<file path="config.mk">
export PLATFORM = ihp-sg13g2
export DESIGN_NAME = hand_zone_pixel_streamer
export DESIGN_NICKNAME = d
export VERILOG_FILES = /design/src/rtl/hand_zone_pixel_streamer.sv
export SDC_FILE = /design/constraint.sdc
export NUM_CORES = 1
export LEC_CHECK = 0
export ABC_CLOCK_PERIOD_IN_PS = 1200
export BUFFER_PORTS_ARGS = -buffer_cell sg13g2_buf_4
export CELL_PAD_IN_SITES_DETAIL_PLACEMENT = 1
export CELL_PAD_IN_SITES_GLOBAL_PLACEMENT = 1
export CORE_MARGIN = 18
export CORE_UTILIZATION = 44
export CTS_BUF_LIST = sg13g2_buf_2
export DETAILED_ROUTE_END_ITERATION = 16
export PLACE_DENSITY = 0.8
export SLEW_MARGIN = 20
export SYNTH_ARGS = -nofsm -noshare
export SYNTH_HDL_FRONTEND = slang
export SYNTH_SLANG_ARGS = --single-unit
</file>
<file path="constraint.sdc">
create_clock -name pclk -period 1.2 [get_ports pclk]
set_input_delay 0.12 -clock pclk [delete_from_list [all_inputs] [get_ports pclk]]
set_output_delay 0.12 -clock pclk [all_outputs]
set_load 0.1 [all_outputs]
</file>
<file path="src/rtl/hand_zone_pixel_streamer.sv">
// Camera front end for the hand-signal zone detector.
// Assembles RGB444 pixels from a vsync/href framed 8-bit byte bus. It tracks x/y and the
// zone index incrementally, so no divider is needed. It also flags malformed lines and
// frames that end early.
// Optional build macro HAND_TEST_PATTERN_EN adds a test_mode input. When test_mode is set,
// the camera data is replaced by a red/blue pattern that alternates by zone column.
module hand_zone_pixel_streamer #(
  parameter int unsigned IMG_WIDTH  = 640,
  parameter int unsigned IMG_HEIGHT = 480,
  parameter int unsigned NX         = 8,
  parameter int unsigned NY         = 6,
  parameter int unsigned ZONES      = NX * NY,
  parameter int unsigned IMG_WB     = $clog2(IMG_WIDTH),
  parameter int unsigned IMG_HB     = $clog2(IMG_HEIGHT)
) (
  input  logic                       pclk,
  input  logic                       rst_n,
  input  logic                       vsync,
  input  logic                       href,
  input  logic [7:0]                 cam_d,
`ifdef HAND_TEST_PATTERN_EN
  input  logic                       test_mode,
`endif
  output logic                       pix_valid,
  output logic [IMG_WB-1:0]          x_pixel,
  output logic [IMG_HB-1:0]          y_pixel,
  output logic [$clog2(ZONES)-1:0]   zone_id,
  output logic [11:0]                pixel_COLOR,
  output logic                       frame_start,
  output logic                       frame_done,
  output logic                       frame_short,
  output logic                       line_err
);

  localparam int unsigned ZW  = IMG_WIDTH / NX;
  localparam int unsigned ZH  = IMG_HEIGHT / NY;
  localparam int unsigned ZB  = $clog2(ZONES);
  // One spare bit so over-long lines and the final line count stay representable
  localparam int unsigned XCB = IMG_WB + 1;
  localparam int unsigned YCB = IMG_HB + 1;
  localparam int unsigned ZWB = (ZW > 1) ? $clog2(ZW) : 1;
  localparam int unsigned ZHB = (ZH > 1) ? $clog2(ZH) : 1;
  localparam int unsigned ZCB = (NX > 1) ? $clog2(NX) : 1;
  localparam int unsigned ZRB = (NY > 1) ? $clog2(NY) : 1;

  localparam logic [XCB-1:0] XEnd     = XCB'(IMG_WIDTH);
  localparam logic [YCB-1:0] YEnd     = YCB'(IMG_HEIGHT);
  localparam logic [ZWB-1:0] ZwLast   = ZWB'(ZW - 1);
  localparam logic [ZHB-1:0] ZhLast   = ZHB'(ZH - 1);
  localparam logic [ZCB-1:0] ZcolLast = ZCB'(NX - 1);
  localparam logic [ZRB-1:0] ZrowLast = ZRB'(NY - 1);
  localparam logic [ZB-1:0]  NxZ      = ZB'(NX);

  typedef enum logic [1:0] {StBlank, StWaitLine, StLine} state_e;

  state_e            state_q, state_d;
  logic              vsync_q, href_q;
  logic              phase_q, phase_d;
  logic [3:0]        r_q, r_d;
  logic [XCB-1:0]    x_q, x_d;
  logic [YCB-1:0]    y_q, y_d, y_inc;
  logic [ZWB-1:0]    zx_q, zx_d;
  logic [ZCB-1:0]    zcol_q, zcol_d;
  logic [ZHB-1:0]    zy_q, zy_d;
  logic [ZRB-1:0]    zrow_q, zrow_d;

  logic              pix_valid_q, pix_valid_d;
  logic [IMG_WB-1:0] x_pixel_q, x_pixel_d;
  logic [IMG_HB-1:0] y_pixel_q, y_pixel_d;
  logic [ZB-1:0]     zone_id_q, zone_id_d;
  logic [11:0]       color_q, color_d;
  logic              frame_start_q, frame_start_d;
  logic              frame_done_q, frame_done_d;
  logic              frame_short_q, frame_short_d;
  logic              line_err_q, line_err_d;

  logic              vsync_fall, vsync_rise, href_fall;
  logic [7:0]        byte_w;

  assign vsync_fall = vsync_q & ~vsync;
  assign vsync_rise = ~vsync_q & vsync;
  assign href_fall  = href_q & ~href;

`ifdef HAND_TEST_PATTERN_EN
  logic tm_q, tm_d;

  // Mode is only picked up while blanking so a frame never mixes sources
  assign tm_d = (state_q == StBlank) ? test_mode : tm_q;

  // Test-mode register
  always_ff @(posedge pclk or negedge rst_n) begin
    if (!rst_n) tm_q <= 1'b0;
    else        tm_q <= tm_d;
  end

  // Even zone column -> F00, odd -> 00F, split across the two byte phases
  always_comb begin
    byte_w = cam_d;
    if (tm_q) begin
      if (!phase_q) byte_w = zcol_q[0] ? 8'h00 : 8'h0F;
      else          byte_w = zcol_q[0] ? 8'h0F : 8'h00;
    end
  end
`else
  assign byte_w = cam_d;
`endif

  // Frame/line FSM, byte assembly, coordinate and zone counters
  always_comb begin
    state_d       = state_q;
    phase_d       = phase_q;
    r_d           = r_q;
    x_d           = x_q;
    y_d           = y_q;
    y_inc         = y_q + 1'b1;
    zx_d          = zx_q;
    zcol_d        = zcol_q;
    zy_d          = zy_q;
    zrow_d        = zrow_q;
    pix_valid_d   = 1'b0;
    x_pixel_d     = x_pixel_q;
    y_pixel_d     = y_pixel_q;
    zone_id_d     = zone_id_q;
    color_d       = color_q;
    frame_start_d = 1'b0;
    frame_done_d  = 1'b0;
    frame_short_d = 1'b0;
    line_err_d    = 1'b0;

    unique case (state_q)
      StBlank: begin
        phase_d = 1'b0;
        x_d     = '0;
        y_d     = '0;
        zx_d    = '0;
        zcol_d  = '0;
        zy_d    = '0;
        zrow_d  = '0;
        if (vsync_fall) state_d = StWaitLine;
      end

      StWaitLine, StLine: begin
        if (href_fall && (state_q == StLine)) begin
          // Line check comes first; a coincident vsync rise only picks the done flavour
          line_err_d = phase_q | (x_q != XEnd);
          phase_d    = 1'b0;
          x_d        = '0;
          zx_d       = '0;
          zcol_d     = '0;
          y_d        = y_inc;
          if (zy_q == ZhLast) begin
            zy_d = '0;
            if (zrow_q != ZrowLast) zrow_d = zrow_q + 1'b1;
          end else begin
            zy_d = zy_q + 1'b1;
          end
          if (y_inc == YEnd) begin
            frame_done_d = 1'b1;
            state_d      = StBlank;
          end else if (vsync_rise) begin
            frame_done_d  = 1'b1;
            frame_short_d = 1'b1;
            state_d       = StBlank;
          end else begin
            state_d = StWaitLine;
          end
        end else if (vsync_rise) begin
          frame_done_d  = 1'b1;
          frame_short_d = 1'b1;
          state_d       = StBlank;
        end else if (href) begin
          state_d = StLine;
          if (!phase_q) begin
            r_d     = byte_w[3:0];
            phase_d = 1'b1;
          end else begin
            phase_d = 1'b0;
            if ((x_q < XEnd) && (y_q < YEnd)) begin
              pix_valid_d   = 1'b1;
              x_pixel_d     = x_q[IMG_WB-1:0];
              y_pixel_d     = y_q[IMG_HB-1:0];
              zone_id_d     = ZB'(zrow_q) * NxZ + ZB'(zcol_q);
              color_d       = {r_q, byte_w};
              frame_start_d = (x_q == '0) && (y_q == '0);
              if (zx_q == ZwLast) begin
                zx_d = '0;
                if (zcol_q != ZcolLast) zcol_d = zcol_q + 1'b1;
              end else begin
                zx_d = zx_q + 1'b1;
              end
            end
            // Keeps counting past the line end so over-long lines are still caught
            if (x_q != '1) x_d = x_q + 1'b1;
          end
        end
      end

      default: state_d = StBlank;
    endcase
  end

  // State, counters, edge-detect history and registered outputs
  always_ff @(posedge pclk or negedge rst_n) begin
    if (!rst_n) begin
      state_q       <= StBlank;
      vsync_q       <= 1'b0;
      href_q        <= 1'b0;
      phase_q       <= 1'b0;
      r_q           <= '0;
      x_q           <= '0;
      y_q           <= '0;
      zx_q          <= '0;
      zcol_q        <= '0;
      zy_q          <= '0;
      zrow_q        <= '0;
      pix_valid_q   <= 1'b0;
      x_pixel_q     <= '0;
      y_pixel_q     <= '0;
      zone_id_q     <= '0;
      color_q       <= '0;
      frame_start_q <= 1'b0;
      frame_done_q  <= 1'b0;
      frame_short_q <= 1'b0;
      line_err_q    <= 1'b0;
    end else begin
      state_q       <= state_d;
      vsync_q       <= vsync;
      href_q        <= href;
      phase_q       <= phase_d;
      r_q           <= r_d;
      x_q           <= x_d;
      y_q           <= y_d;
      zx_q          <= zx_d;
      zcol_q        <= zcol_d;
      zy_q          <= zy_d;
      zrow_q        <= zrow_d;
      pix_valid_q   <= pix_valid_d;
      x_pixel_q     <= x_pixel_d;
      y_pixel_q     <= y_pixel_d;
      zone_id_q     <= zone_id_d;
      color_q       <= color_d;
      frame_start_q <= frame_start_d;
      frame_done_q  <= frame_done_d;
      frame_short_q <= frame_short_d;
      line_err_q    <= line_err_d;
    end
  end

  assign pix_valid   = pix_valid_q;
  assign x_pixel     = x_pixel_q;
  assign y_pixel     = y_pixel_q;
  assign zone_id     = zone_id_q;
  assign pixel_COLOR = color_q;
  assign frame_start = frame_start_q;
  assign frame_done  = frame_done_q;
  assign frame_short = frame_short_q;
  assign line_err    = line_err_q;

endmodule

</file>
==> results of run 1 <==
==> logic make-up after synthesis <==
logic type      after synthesis  share of synthesized area (%)
simple gates                139                           15.4
compound gates               97                           12.1
flops                        92                           55.6
buf+inv                      54                           6.11
mux                          44                           9.90
xor+xnor                      5                          0.895
==> routing by layer <==
layer   vias up  global-route usage [%]  share of wire [%]
Metal5        -                       0                  0
Metal4        0                   0.263                3.4
Metal3      100                    12.1                 43
Metal2     1762                    20.1                 54
Metal1     1919                       -                  -
==> final timing paths <==
kind	start	endpoint
worst max-delay path	x_q[7]$_DFFE_PN0P_	zcol_q[1]$_DFFE_PN0P_
min in group asynchronous	rst_n	x_q[9]$_DFFE_PN0P_
worst max register to register	x_q[7]$_DFFE_PN0P_	zcol_q[1]$_DFFE_PN0P_
max in group asynchronous	rst_n	state_q[0]$_DFFE_PN0P_
worst min register to register	r_q[0]$_DFFE_PN0P_	pixel_COLOR[8]$_DFFE_PN0P_
worst min-delay path	href	state_q[1]$_DFFE_PN0P_
==> flip-flops by register name, summed over array words and instances, names as in the netlist <==
signal	count
frame_done	1
frame_short	1
frame_start	1
href_q	1
line_err	1
phase_q	1
pix_valid	1
pixel_COLOR	12
r_q	4
state_q	2
vsync_q	1
x_pixel	10
x_q	11
y_pixel	9
y_q	10
zcol_q	3
zone_id	6
zrow_q	3
zx_q	7
zy_q	7
==> stage by stage <==
stage | utilization (%) | setup TNS [ns] | power [W]
6_report | 56.8 | -0.357 | 0.00890
5_1_grt | 56.8 | -4.44 | 0.00929
4_1_cts | 55.6 | -0.799 | 0.00880
3_5_place_dp | 52.5 | -0.949 | 0.00780
3_3_place_gp | 52.5 | -0.197 | 0.00771
2_1_floorplan | - | -0.0189 | 0.00683
==> tightest hold or removal path, delay by kind of cell <==
family	cells	cell delay, ns
compound gates	1	0.09
simple gates	1	0.05
buf+inv	2	0.16
==> area by class of cell <==
class / instances / area (µm²) / area share [%]
Clock inverter: 4 / 21.8 / 0.214
Timing Repair Buffer: 184 / 2240 / 22.0
Multi-Input combinational cell: 285 / 3150 / 31.0
Sequential cell: 92 / 4510 / 44.3
Inverter: 17 / 92.5 / 0.909
Clock buffer: 17 / 154 / 1.52
==> timing repair <==
action	in CTS	in global routing
resized for setup	16	24
hold buffers	11	0
setup buffers	9	15
endpoints found under the setup margin	35	72
pin swaps	15	18
endpoints found under the hold margin	15	0
==> report_power, final <==
group | internal [W] | switching (W) | total, W
logic | 0.00115 | 0.00191 | 0.00306
clock network | 0.000287 | 0.000663 | 0.000951
registers | 0.00471 | 0.000177 | 0.00488
total | 0.00614 | 0.00275 | 0.00890
==> cell usage in the layout (no fill, tap or decap), types with 7 or more instances in the layout <==
master	n
nand4_1	9
nor4_1	8
dfrbpq_1	89
buf_2	35
o21ai_1	31
inv_1	21
nand2b_1	7
nor3_1	8
a21o_1	17
nand2_1	19
buf_1	82
buf_4	58
a22oi_1	7
mux2_1	42
nor2_1	33
a21oi_1	36
buf_8	10
dlygate4sd3_1	11
nand3_1	22
==> impl_metrics.tcl, run 1 <==
set metrics [dict create \
    placement_rows 35 \
    grt_first_pass_wirelength_um 26800 \
    worst-endpoint-required_ns 1.40 \
    dpl-instance-area_mm2 0.00939 \
    maxCapViolations 0 \
    die_height_um 172 \
    power.density_mw_per_mm2 874 \
    final_setup_violation_count 11 \
    whs_path_depth 4 \
    initialDrtViolationCount 197 \
    timing.hold.worst.class "in2reg" \
    tightest_slew_ns 0.247 \
    crit_buf_inv 3 \
    grt-ovfl-total 0 \
    synth_cells 431 \
    track_usage_pct 7.90 \
    critical_path_cell_count 8 \
    syn_area_mm2 0.00810 \
    crit_path_leading_delay_family "compound AO/OA/AOI/OAI gates" \
    synth_seq_area_share_pct 55.6 \
    metal2Wirelength_um 9080 \
    rsz0062_at_grt "true" \
    globalplace.congestion 0.467 \
    clock_sink_count 92 \
    tap-cell-count 0 \
    ioPinCount 54 \
    ys_warn_count 1 \
    grt_antenna_before_repair 0 \
    final.setup_skew_ns 0.0256 \
    drt-total-wl_um 16800 \
    fmax_ghz 0.784 \
    worstSetupStartpointType "flip-flop" \
    nets_final 609 \
    arrival_ns 1.48 \
    metal3RoutedLength_um 7190 \
    final-instance-count-excl-fill 599 \
    fin_area_mm2 0.0102 \
    num_vias 3781 \
    route.detailed.drc 0 \
    final.fill_count 1140 \
    detail_route.first_pass.iterations 4 \
    per_cell_via_count_in_the_routed_design 6.31 \
    crit_path_frequent_cell "buf_2" \
    synth-seq-cells 92 \
    antenna-diode-count 0 \
    flow.area_growth_from_synthesis_pct 25.5 \
    ant_nets 0 \
    worstSetupPathType "reg2reg" \
    hold_viol_final 0 \
    timing_max_transition_violations_final 0 \
    grt_max_degree 17 \
    power.leakage_nw 496 \
    reg2reg_depth 8 \
    critical-path-slowest-cell "dfrbpq_1" \
    floorplan.die_area_mm2 0.0295 \
    initial_core_utilization_pct 45.3 \
    dpl.cell_count 548 \
    place_hpwl_um 12600 \
    critical_path.endpoint_type "flip-flop" \
    layout_worst_path_cycle_share_pct 106 \
    failed_checks "max-fanout violations, negative setup slack" \
    prevailing_post_synth_register_cell "dfrbpq_1" \
    cts-root-to-sink-buffers 2 \
    grt_pass1_vias 4007 \
    syn-mean-instance-area_um2 18.8 \
    top_cells_by_area_synth "dfrbpq_1 56%, mux2_1 9.4%, a21oi_1 4.1%" \
    fin_worst_hold_slack_ns 0.109 \
    max-vdd-ir-drop_v 0.00683 \
    cts_buffers 17 \
    critical_path.max_stage_delay_ns 0.19 \
    metal4RoutedLength_um 572 \
    reg2reg_slack_ns -0.08 \
    yosysTopAreaCell "dfrbpq_1" \
    core-area_mm2 0.0179 \
    drive_above_1_share_pct 21.2 \
    count_of_input_and_output_buffers 53 \
    clk_root_buffer_cell "buf_2" \
    status "finished with violations" \
    path_max_fanout 4 \
    final.setup.worst_slack_ns -0.0756 \
    cts_tree "built" \
    netlist_top_cells_count "92 x dfrbpq_1, 42 x mux2_1, 37 x a21oi_1, 36 x nor2_1, 31 x o21ai_1" \
    clk-insertion-delay-late_ns 0.35 \
    htreeDepth 4 \
    max_slew_margin_pct 90.1 \
    dp_worst_setup_slack_ns -0.104 \
    synth.net_count 443 \
    synthMostInstantiatedCell "dfrbpq_1" \
    synth.top_cell.area_share_pct 55.6 \
    post_synth_num_cell_types 32 \
    die_width_um 172 \
    layout_min_cycle_time_ns 1.28 \
    fanout_violations 1 \
    worstPathCellList "o21ai_1, nand4_1, buf_2, buf_1, a221oi_1, buf_2, or2_1, a22oi_1" \
    wire_per_inst_um 28.1 \
    clkTransAtPathRegs_ns 0.08 \
]
No activity file was read; power rests on OpenSTA's default activity.
==> run 2: changes to the inputs <==
RECOVER_POWER = 50   (was not set)
==> run 2 against run 1 <==
The run still ends with max-fanout violations, negative setup slack unresolved; clock skew fell by 0.0015 ns; cell area fell by 0.39%; sequential share of layout area rose by 0.18 points; critical path depth did not move; routed wire length rose by 0.12%; register-to-register slack barely moved; largest power group unchanged.
==> impl_metrics.tcl, run 2 (synthesis gave the netlist of run 1 again) <==
set metrics [dict create \
    track_usage_pct 7.90 \
    drt-total-wl_um 16900 \
    die_width_um 172 \
    multi_input_area_mm2 0.00315 \
    tightest_slew_ns 0.247 \
    globalplace.congestion 0.467 \
    route.detailed.drc 0 \
    num_vias 3774 \
    ant_nets 0 \
    drive_above_1_share_pct 19.9 \
    timing.hold.worst.start "href" \
    nets_final 609 \
    cell_internal_pwr_w 0.00614 \
    die_height_um 172 \
    netSwitchingFraction_pct 31.0 \
    final.fill_count 1143 \
    clkTransAtPathRegs_ns 0.08 \
    grt_pass1_vias 4007 \
    fmax_ghz 0.785 \
    tap-cell-count 0 \
    path_max_fanout 4 \
    grt_antenna_before_repair 0 \
    power.leakage_nw 497 \
    max-vdd-ir-drop_v 0.00685 \
    reg2reg_depth 8 \
    grt_first_pass_wirelength_um 26800 \
    fin_worst_hold_slack_ns 0.145 \
    arrival_ns 1.48 \
    clock_power_share_pct 10.7 \
    status "finished with violations" \
    critical_path.reg2reg.startpoint "x_q[7]$_DFFE_PN0P_" \
    critical_path.endpoint_type "flip-flop" \
    clk-insertion-delay-late_ns 0.35 \
    count_of_input_and_output_buffers 53 \
    final.setup.worst_slack_ns -0.0734 \
    net-switching-power_w 0.00276 \
    hold_viol_final 0 \
    grt_max_degree 17 \
    maxCapViolations 0 \
    power.density_mw_per_mm2 877 \
    min_to "state_q[1]$_DFFE_PN0P_" \
    grt-ovfl-total 0 \
    clock_sink_count 92 \
    failed_checks "max-fanout violations, negative setup slack" \
    flow.area_growth_from_synthesis_pct 25.0 \
    detail_route.first_pass.iterations 4 \
    final.setup_skew_ns 0.0240 \
    clk_root_buffer_cell "buf_2" \
    power.share.sequential_pct 54.9 \
    final-seq-area_mm2 0.00451 \
    cts_buffers 17 \
    placement_rows 35 \
    worstSetupStartpointType "flip-flop" \
    worst-endpoint-required_ns 1.41 \
    ioPinCount 54 \
    layout.cells.most_common_list "90 x buf_1, 89 x dfrbpq_1, 56 x buf_4" \
    final_setup_violation_count 9 \
    per_cell_via_count_in_the_routed_design 6.30 \
    wire_per_inst_um 28.1 \
    reg2reg_slack_ns -0.07 \
    cts_tree "built" \
    timing_max_transition_violations_final 0 \
    whs_path_depth 4 \
    largest_register_ffs 12 \
    initialDrtViolationCount 209 \
    initial_core_utilization_pct 45.3 \
    layout_min_cycle_time_ns 1.27 \
    cts-root-to-sink-buffers 2 \
    layout_worst_path_cycle_share_pct 106 \
    floorplan.die_area_mm2 0.0295 \
    finalSetupTns_ns -0.336 \
    place_hpwl_um 12600 \
    htreeDepth 4 \
    rsz0062_at_grt "true" \
    core-area_mm2 0.0179 \
    final_common_cell "buf_1" \
    timing.hold.worst.class "in2reg" \
    worstSetupPathType "reg2reg" \
    max_slew_margin_pct 90.1 \
    r2r_end "zcol_q[1]$_DFFE_PN0P_" \
    antenna-diode-count 0 \
    post-layout-total-power_w 0.00889 \
    p_comb_share_pct 34.4 \
    fanout_violations 1 \
]
run 2: worst max path at each step:
stage | startpoint | slack [ns] | end
2_1_floorplan | href | -0.02 | zx_q[6]$_DFFE_PN0P_
6_report | x_q[7]$_DFFE_PN0P_ | -0.07 | zcol_q[1]$_DFFE_PN0P_
4_1_cts | x_q[8]$_DFFE_PN0P_ | -0.08 | zcol_q[1]$_DFFE_PN0P_
3_3_place_gp | x_q[8]$_DFFE_PN0P_ | -0.03 | zcol_q[2]$_DFFE_PN0P_
3_5_place_dp | x_q[8]$_DFFE_PN0P_ | -0.10 | zx_q[4]$_DFFE_PN0P_
5_1_grt | x_q[7]$_DFFE_PN0P_ | -0.23 | zcol_q[2]$_DFFE_PN0P_
run 2: worst max-delay path: stages, from the launching register on:
cell and delay (ns):
dfrbpq_1 0.19, o21ai_1 0.13, nand4_1 0.14, buf_2 0.12, buf_1 0.07, a221oi_1 0.17, buf_2 0.14, or2_1 0.10
a22oi_1 0.08
run 2: what timing repair did:
item / 4_1_cts / 5_1_grt
endpoints found under the hold margin: 15 / 0
setup buffers: 9 / 15
endpoints found under the setup margin: 35 / 72
pin swaps: 15 / 18
hold buffers: 11 / 0
gates resized for setup: 16 / 24
run 2: through the flow:
stage / instances / cell area [µm²] / utilization, % / setup slack [ns]
2_1_floorplan: 431 / 8100 / - / -0.0189
3_3_place_gp: 548 / 9390 / 52.5 / -0.0336
3_5_place_dp: 548 / 9390 / 52.5 / -0.104
4_1_cts: 587 / 9950 / 55.6 / -0.0785
5_1_grt: 599 / 10100 / 56.6 / -0.233
6_report: 599 / 10100 / 56.6 / -0.0734
run 2: layout make-up:
class	count	area share, %
Clock buffer	17	1.52
Timing Repair Buffer	184	21.7
Inverter	17	0.913
Multi-Input combinational cell	285	31.1
Clock inverter	4	0.215
Sequential cell	92	44.5
run 2: power by group through the flow:
| stage | Sequential (W) | Clock (W) | Combinational, W |
|---|---|---|---|
| detailed placement | 0.00496 | 0 | 0.00284 |
| floorplan | 0.00572 | 0 | 0.00111 |
| global route | 0.00491 | 0.00109 | 0.00328 |
| global placement | 0.00494 | 0 | 0.00277 |
| CTS | 0.00487 | 0.000975 | 0.00295 |
| finish | 0.00488 | 0.000949 | 0.00306 |
run 2: per-layer routing:
| metal | global-route usage, % | vias to the layer above | wire [µm] |
|---|---|---|---|
| Metal1 | - | 1919 | - |
| Metal2 | 20.1 | 1776 | 9100 |
| Metal3 | 12.1 | 79 | 7280 |
| Metal4 | 0.263 | 0 | 487 |
| Metal5 | 0 | - | 0 |
==> run 3: changes to the inputs <==
BUFFER_PORTS_ARGS = not set   (was -buffer_cell sg13g2_buf_4)
CORE_UTILIZATION = 47   (was 44)
CTS_CLUSTER_DIAMETER = 50   (was not set)
DONT_BUFFER_PORTS = 1   (was not set)
==> run 3 against run 2 <==
The run ends with negative hold slack, max-fanout violations, negative setup slack unresolved; die area fell by 5.1%; count of clock-buffer cells in the layout did not move; sequential share of layout area rose by 2.9 points; cell area fell by 5.9%; largest cell class unchanged; largest power group unchanged; highest routed layer unchanged.
==> impl_metrics.tcl, run 3 (synthesis gave the netlist of run 1 again) <==
set metrics [dict create \
    grt_first_pass_wirelength_um 24700 \
    power.density_mw_per_mm2 897 \
    fin_util_pct 56.7 \
    flow.area_growth_from_synthesis_pct 17.7 \
    worstSetupPathType "reg2reg" \
    failed_checks "negative hold slack, max-fanout violations, negative setup slack" \
    count_of_input_and_output_buffers 0 \
    dp_worst_setup_slack_ns -0.0710 \
    final-seq-area_mm2 0.00452 \
    status "finished with violations" \
    metal3RoutedLength_um 6900 \
    core-area_mm2 0.0168 \
    cts_buffers 17 \
    timing_max_transition_violations_final 0 \
    grt_antenna_before_repair 0 \
    max_slew_margin_pct 82.8 \
    maxCapViolations 0 \
    grt-ovfl-total 0 \
    critical_path.reg2reg.startpoint "x_q[10]$_DFFE_PN0P_" \
    grt_pass1_vias 3710 \
    layout.cells.most_common_list "99 x buf_1, 84 x dfrbpq_1, 42 x mux2_1" \
    clk-insertion-delay-late_ns 0.33 \
    clkTransAtPathRegs_ns 0.08 \
    power.leakage_nw 457 \
    metal4RoutedLength_um 404 \
    critical_path.endpoint_type "flip-flop" \
    ant_nets 0 \
    cts-root-to-sink-buffers 2 \
    clk_root_buffer_cell "buf_2" \
    layout_worst_path_cycle_share_pct 105 \
    initial_core_utilization_pct 48.1 \
    layout_min_cycle_time_ns 1.26 \
    clock_sink_count 92 \
    nets_final 568 \
    final-instance-count-excl-fill 558 \
    worstSetupStartpointType "flip-flop" \
    largest_register_ffs 12 \
    final.fill_count 1086 \
    cts_tree "built" \
    r2r_end "zx_q[5]$_DFFE_PN0P_" \
    htreeDepth 4 \
    hold_viol_final 92 \
    post-layout-total-power_w 0.00856 \
    timing.hold.worst.class "in2async" \
    drt-total-wl_um 16200 \
    drive_above_1_share_pct 14.9 \
    metal2Wirelength_um 8870 \
    rsz0062_at_grt "true" \
    place_hpwl_um 11000 \
    placement_rows 34 \
    arrival_ns 1.47 \
    fanout_violations 1 \
    multi_input_area_mm2 0.00322 \
    detail_route.first_pass.iterations 4 \
    final_setup_violation_count 3 \
    floorplan.die_area_mm2 0.0280 \
    grt_max_degree 93 \
    reg2reg_slack_ns -0.06 \
    path_max_fanout 3 \
    antenna-diode-count 0 \
    per_cell_via_count_in_the_routed_design 6.41 \
    fin_worst_hold_slack_ns -0.101 \
    final_common_cell "buf_1" \
    globalplace.congestion 0.509 \
    reg2reg_depth 8 \
    fmax_ghz 0.794 \
    ioPinCount 54 \
    wire_per_inst_um 29.0 \
    route.detailed.drc 0 \
    dpl.cell_count 503 \
    die_width_um 167 \
    initialDrtViolationCount 180 \
    num_vias 3574 \
    final.setup.worst_slack_ns -0.0596 \
    die_height_um 167 \
    final.setup_skew_ns 0.0152 \
    worst-endpoint-required_ns 1.41 \
    track_usage_pct 7.59 \
    tap-cell-count 0 \
    max-vdd-ir-drop_v 0.00899 \
    tightest_slew_ns 0.432 \
]
-- run 3: cell types whose count changed in the layout (fill, tap and decap cells not counted), moves of 5 or more --
cell      previous run  this run
buf_1               90        99
dfrbpq_2             3         8
buf_4               56         5
dfrbpq_1            89        84
-- run 3: per-layer routing --
| metal | global-route usage (%) | part of all wire, % | vias up |
|---|---|---|---|
| Metal5 | 0 | 0 | - |
| Metal4 | 0.0489 | 2.5 | 0 |
| Metal3 | 11.3 | 43 | 60 |
| Metal2 | 20.1 | 55 | 1677 |
| Metal1 | - | - | 1837 |
-- run 3: worst max path at each step --
stage                                   start                  end  slack, ns  cells past startpoint
after floorplan                          href  zx_q[6]$_DFFE_PN0P_      -0.02                      8
after global placement       href_q$_DFF_PN0_  zx_q[5]$_DFFE_PN0P_      0.009                      6
after detailed placement     href_q$_DFF_PN0_  zx_q[4]$_DFFE_PN0P_      -0.07                      6
after CTS                  x_q[8]$_DFFE_PN0P_  zx_q[6]$_DFFE_PN0P_     -0.003                      6
after global routing      x_q[10]$_DFFE_PN0P_  zx_q[5]$_DFFE_PN0P_      -0.12                      8
final                     x_q[10]$_DFFE_PN0P_  zx_q[5]$_DFFE_PN0P_      -0.06                      8
-- run 3: worst max-delay path: stages, from the launching register on --
cell and delay, ns:
dfrbpq_1 0.22, nor2_1 0.10, nand4_1 0.14, buf_2 0.12, a221oi_1 0.16, buf_2 0.14
buf_2 0.09, nand3_1 0.10, a21oi_2 0.08
-- run 3: final cells by class --
class	count	share of cell area (%)
Clock buffer	17	1.62
Clock inverter	4	0.228
Inverter	17	0.970
Multi-Input combinational cell	285	33.7
Sequential cell	92	47.4
Timing Repair Buffer	143	16.1
-- run 3: timing repair --
action | CTS | global route
setup buffers | 10 | 14
pin swaps | 11 | 16
gates resized for setup | 7 | 53
hold endpoints to repair | 61 | 93
endpoints found under the setup margin | 55 | 54
hold buffers | 10 | 1
-- run 3: report_power, final --
| group | switching [W] | internal, W |
|---|---|---|
| Combinational | 0.00176 | 0.000915 |
| Clock | 0.000646 | 0.000287 |
| Sequential | 0.000243 | 0.00471 |
-- run 3: metrics by stage --
stage / area, µm² / TNS [ns]
final: 9540 / -0.161
after global routing: 9540 / -2.58
after CTS: 9040 / -0.00286
after detailed placement: 8610 / -0.201
after global placement: 8610 / 0
after floorplan: 8100 / -0.0189
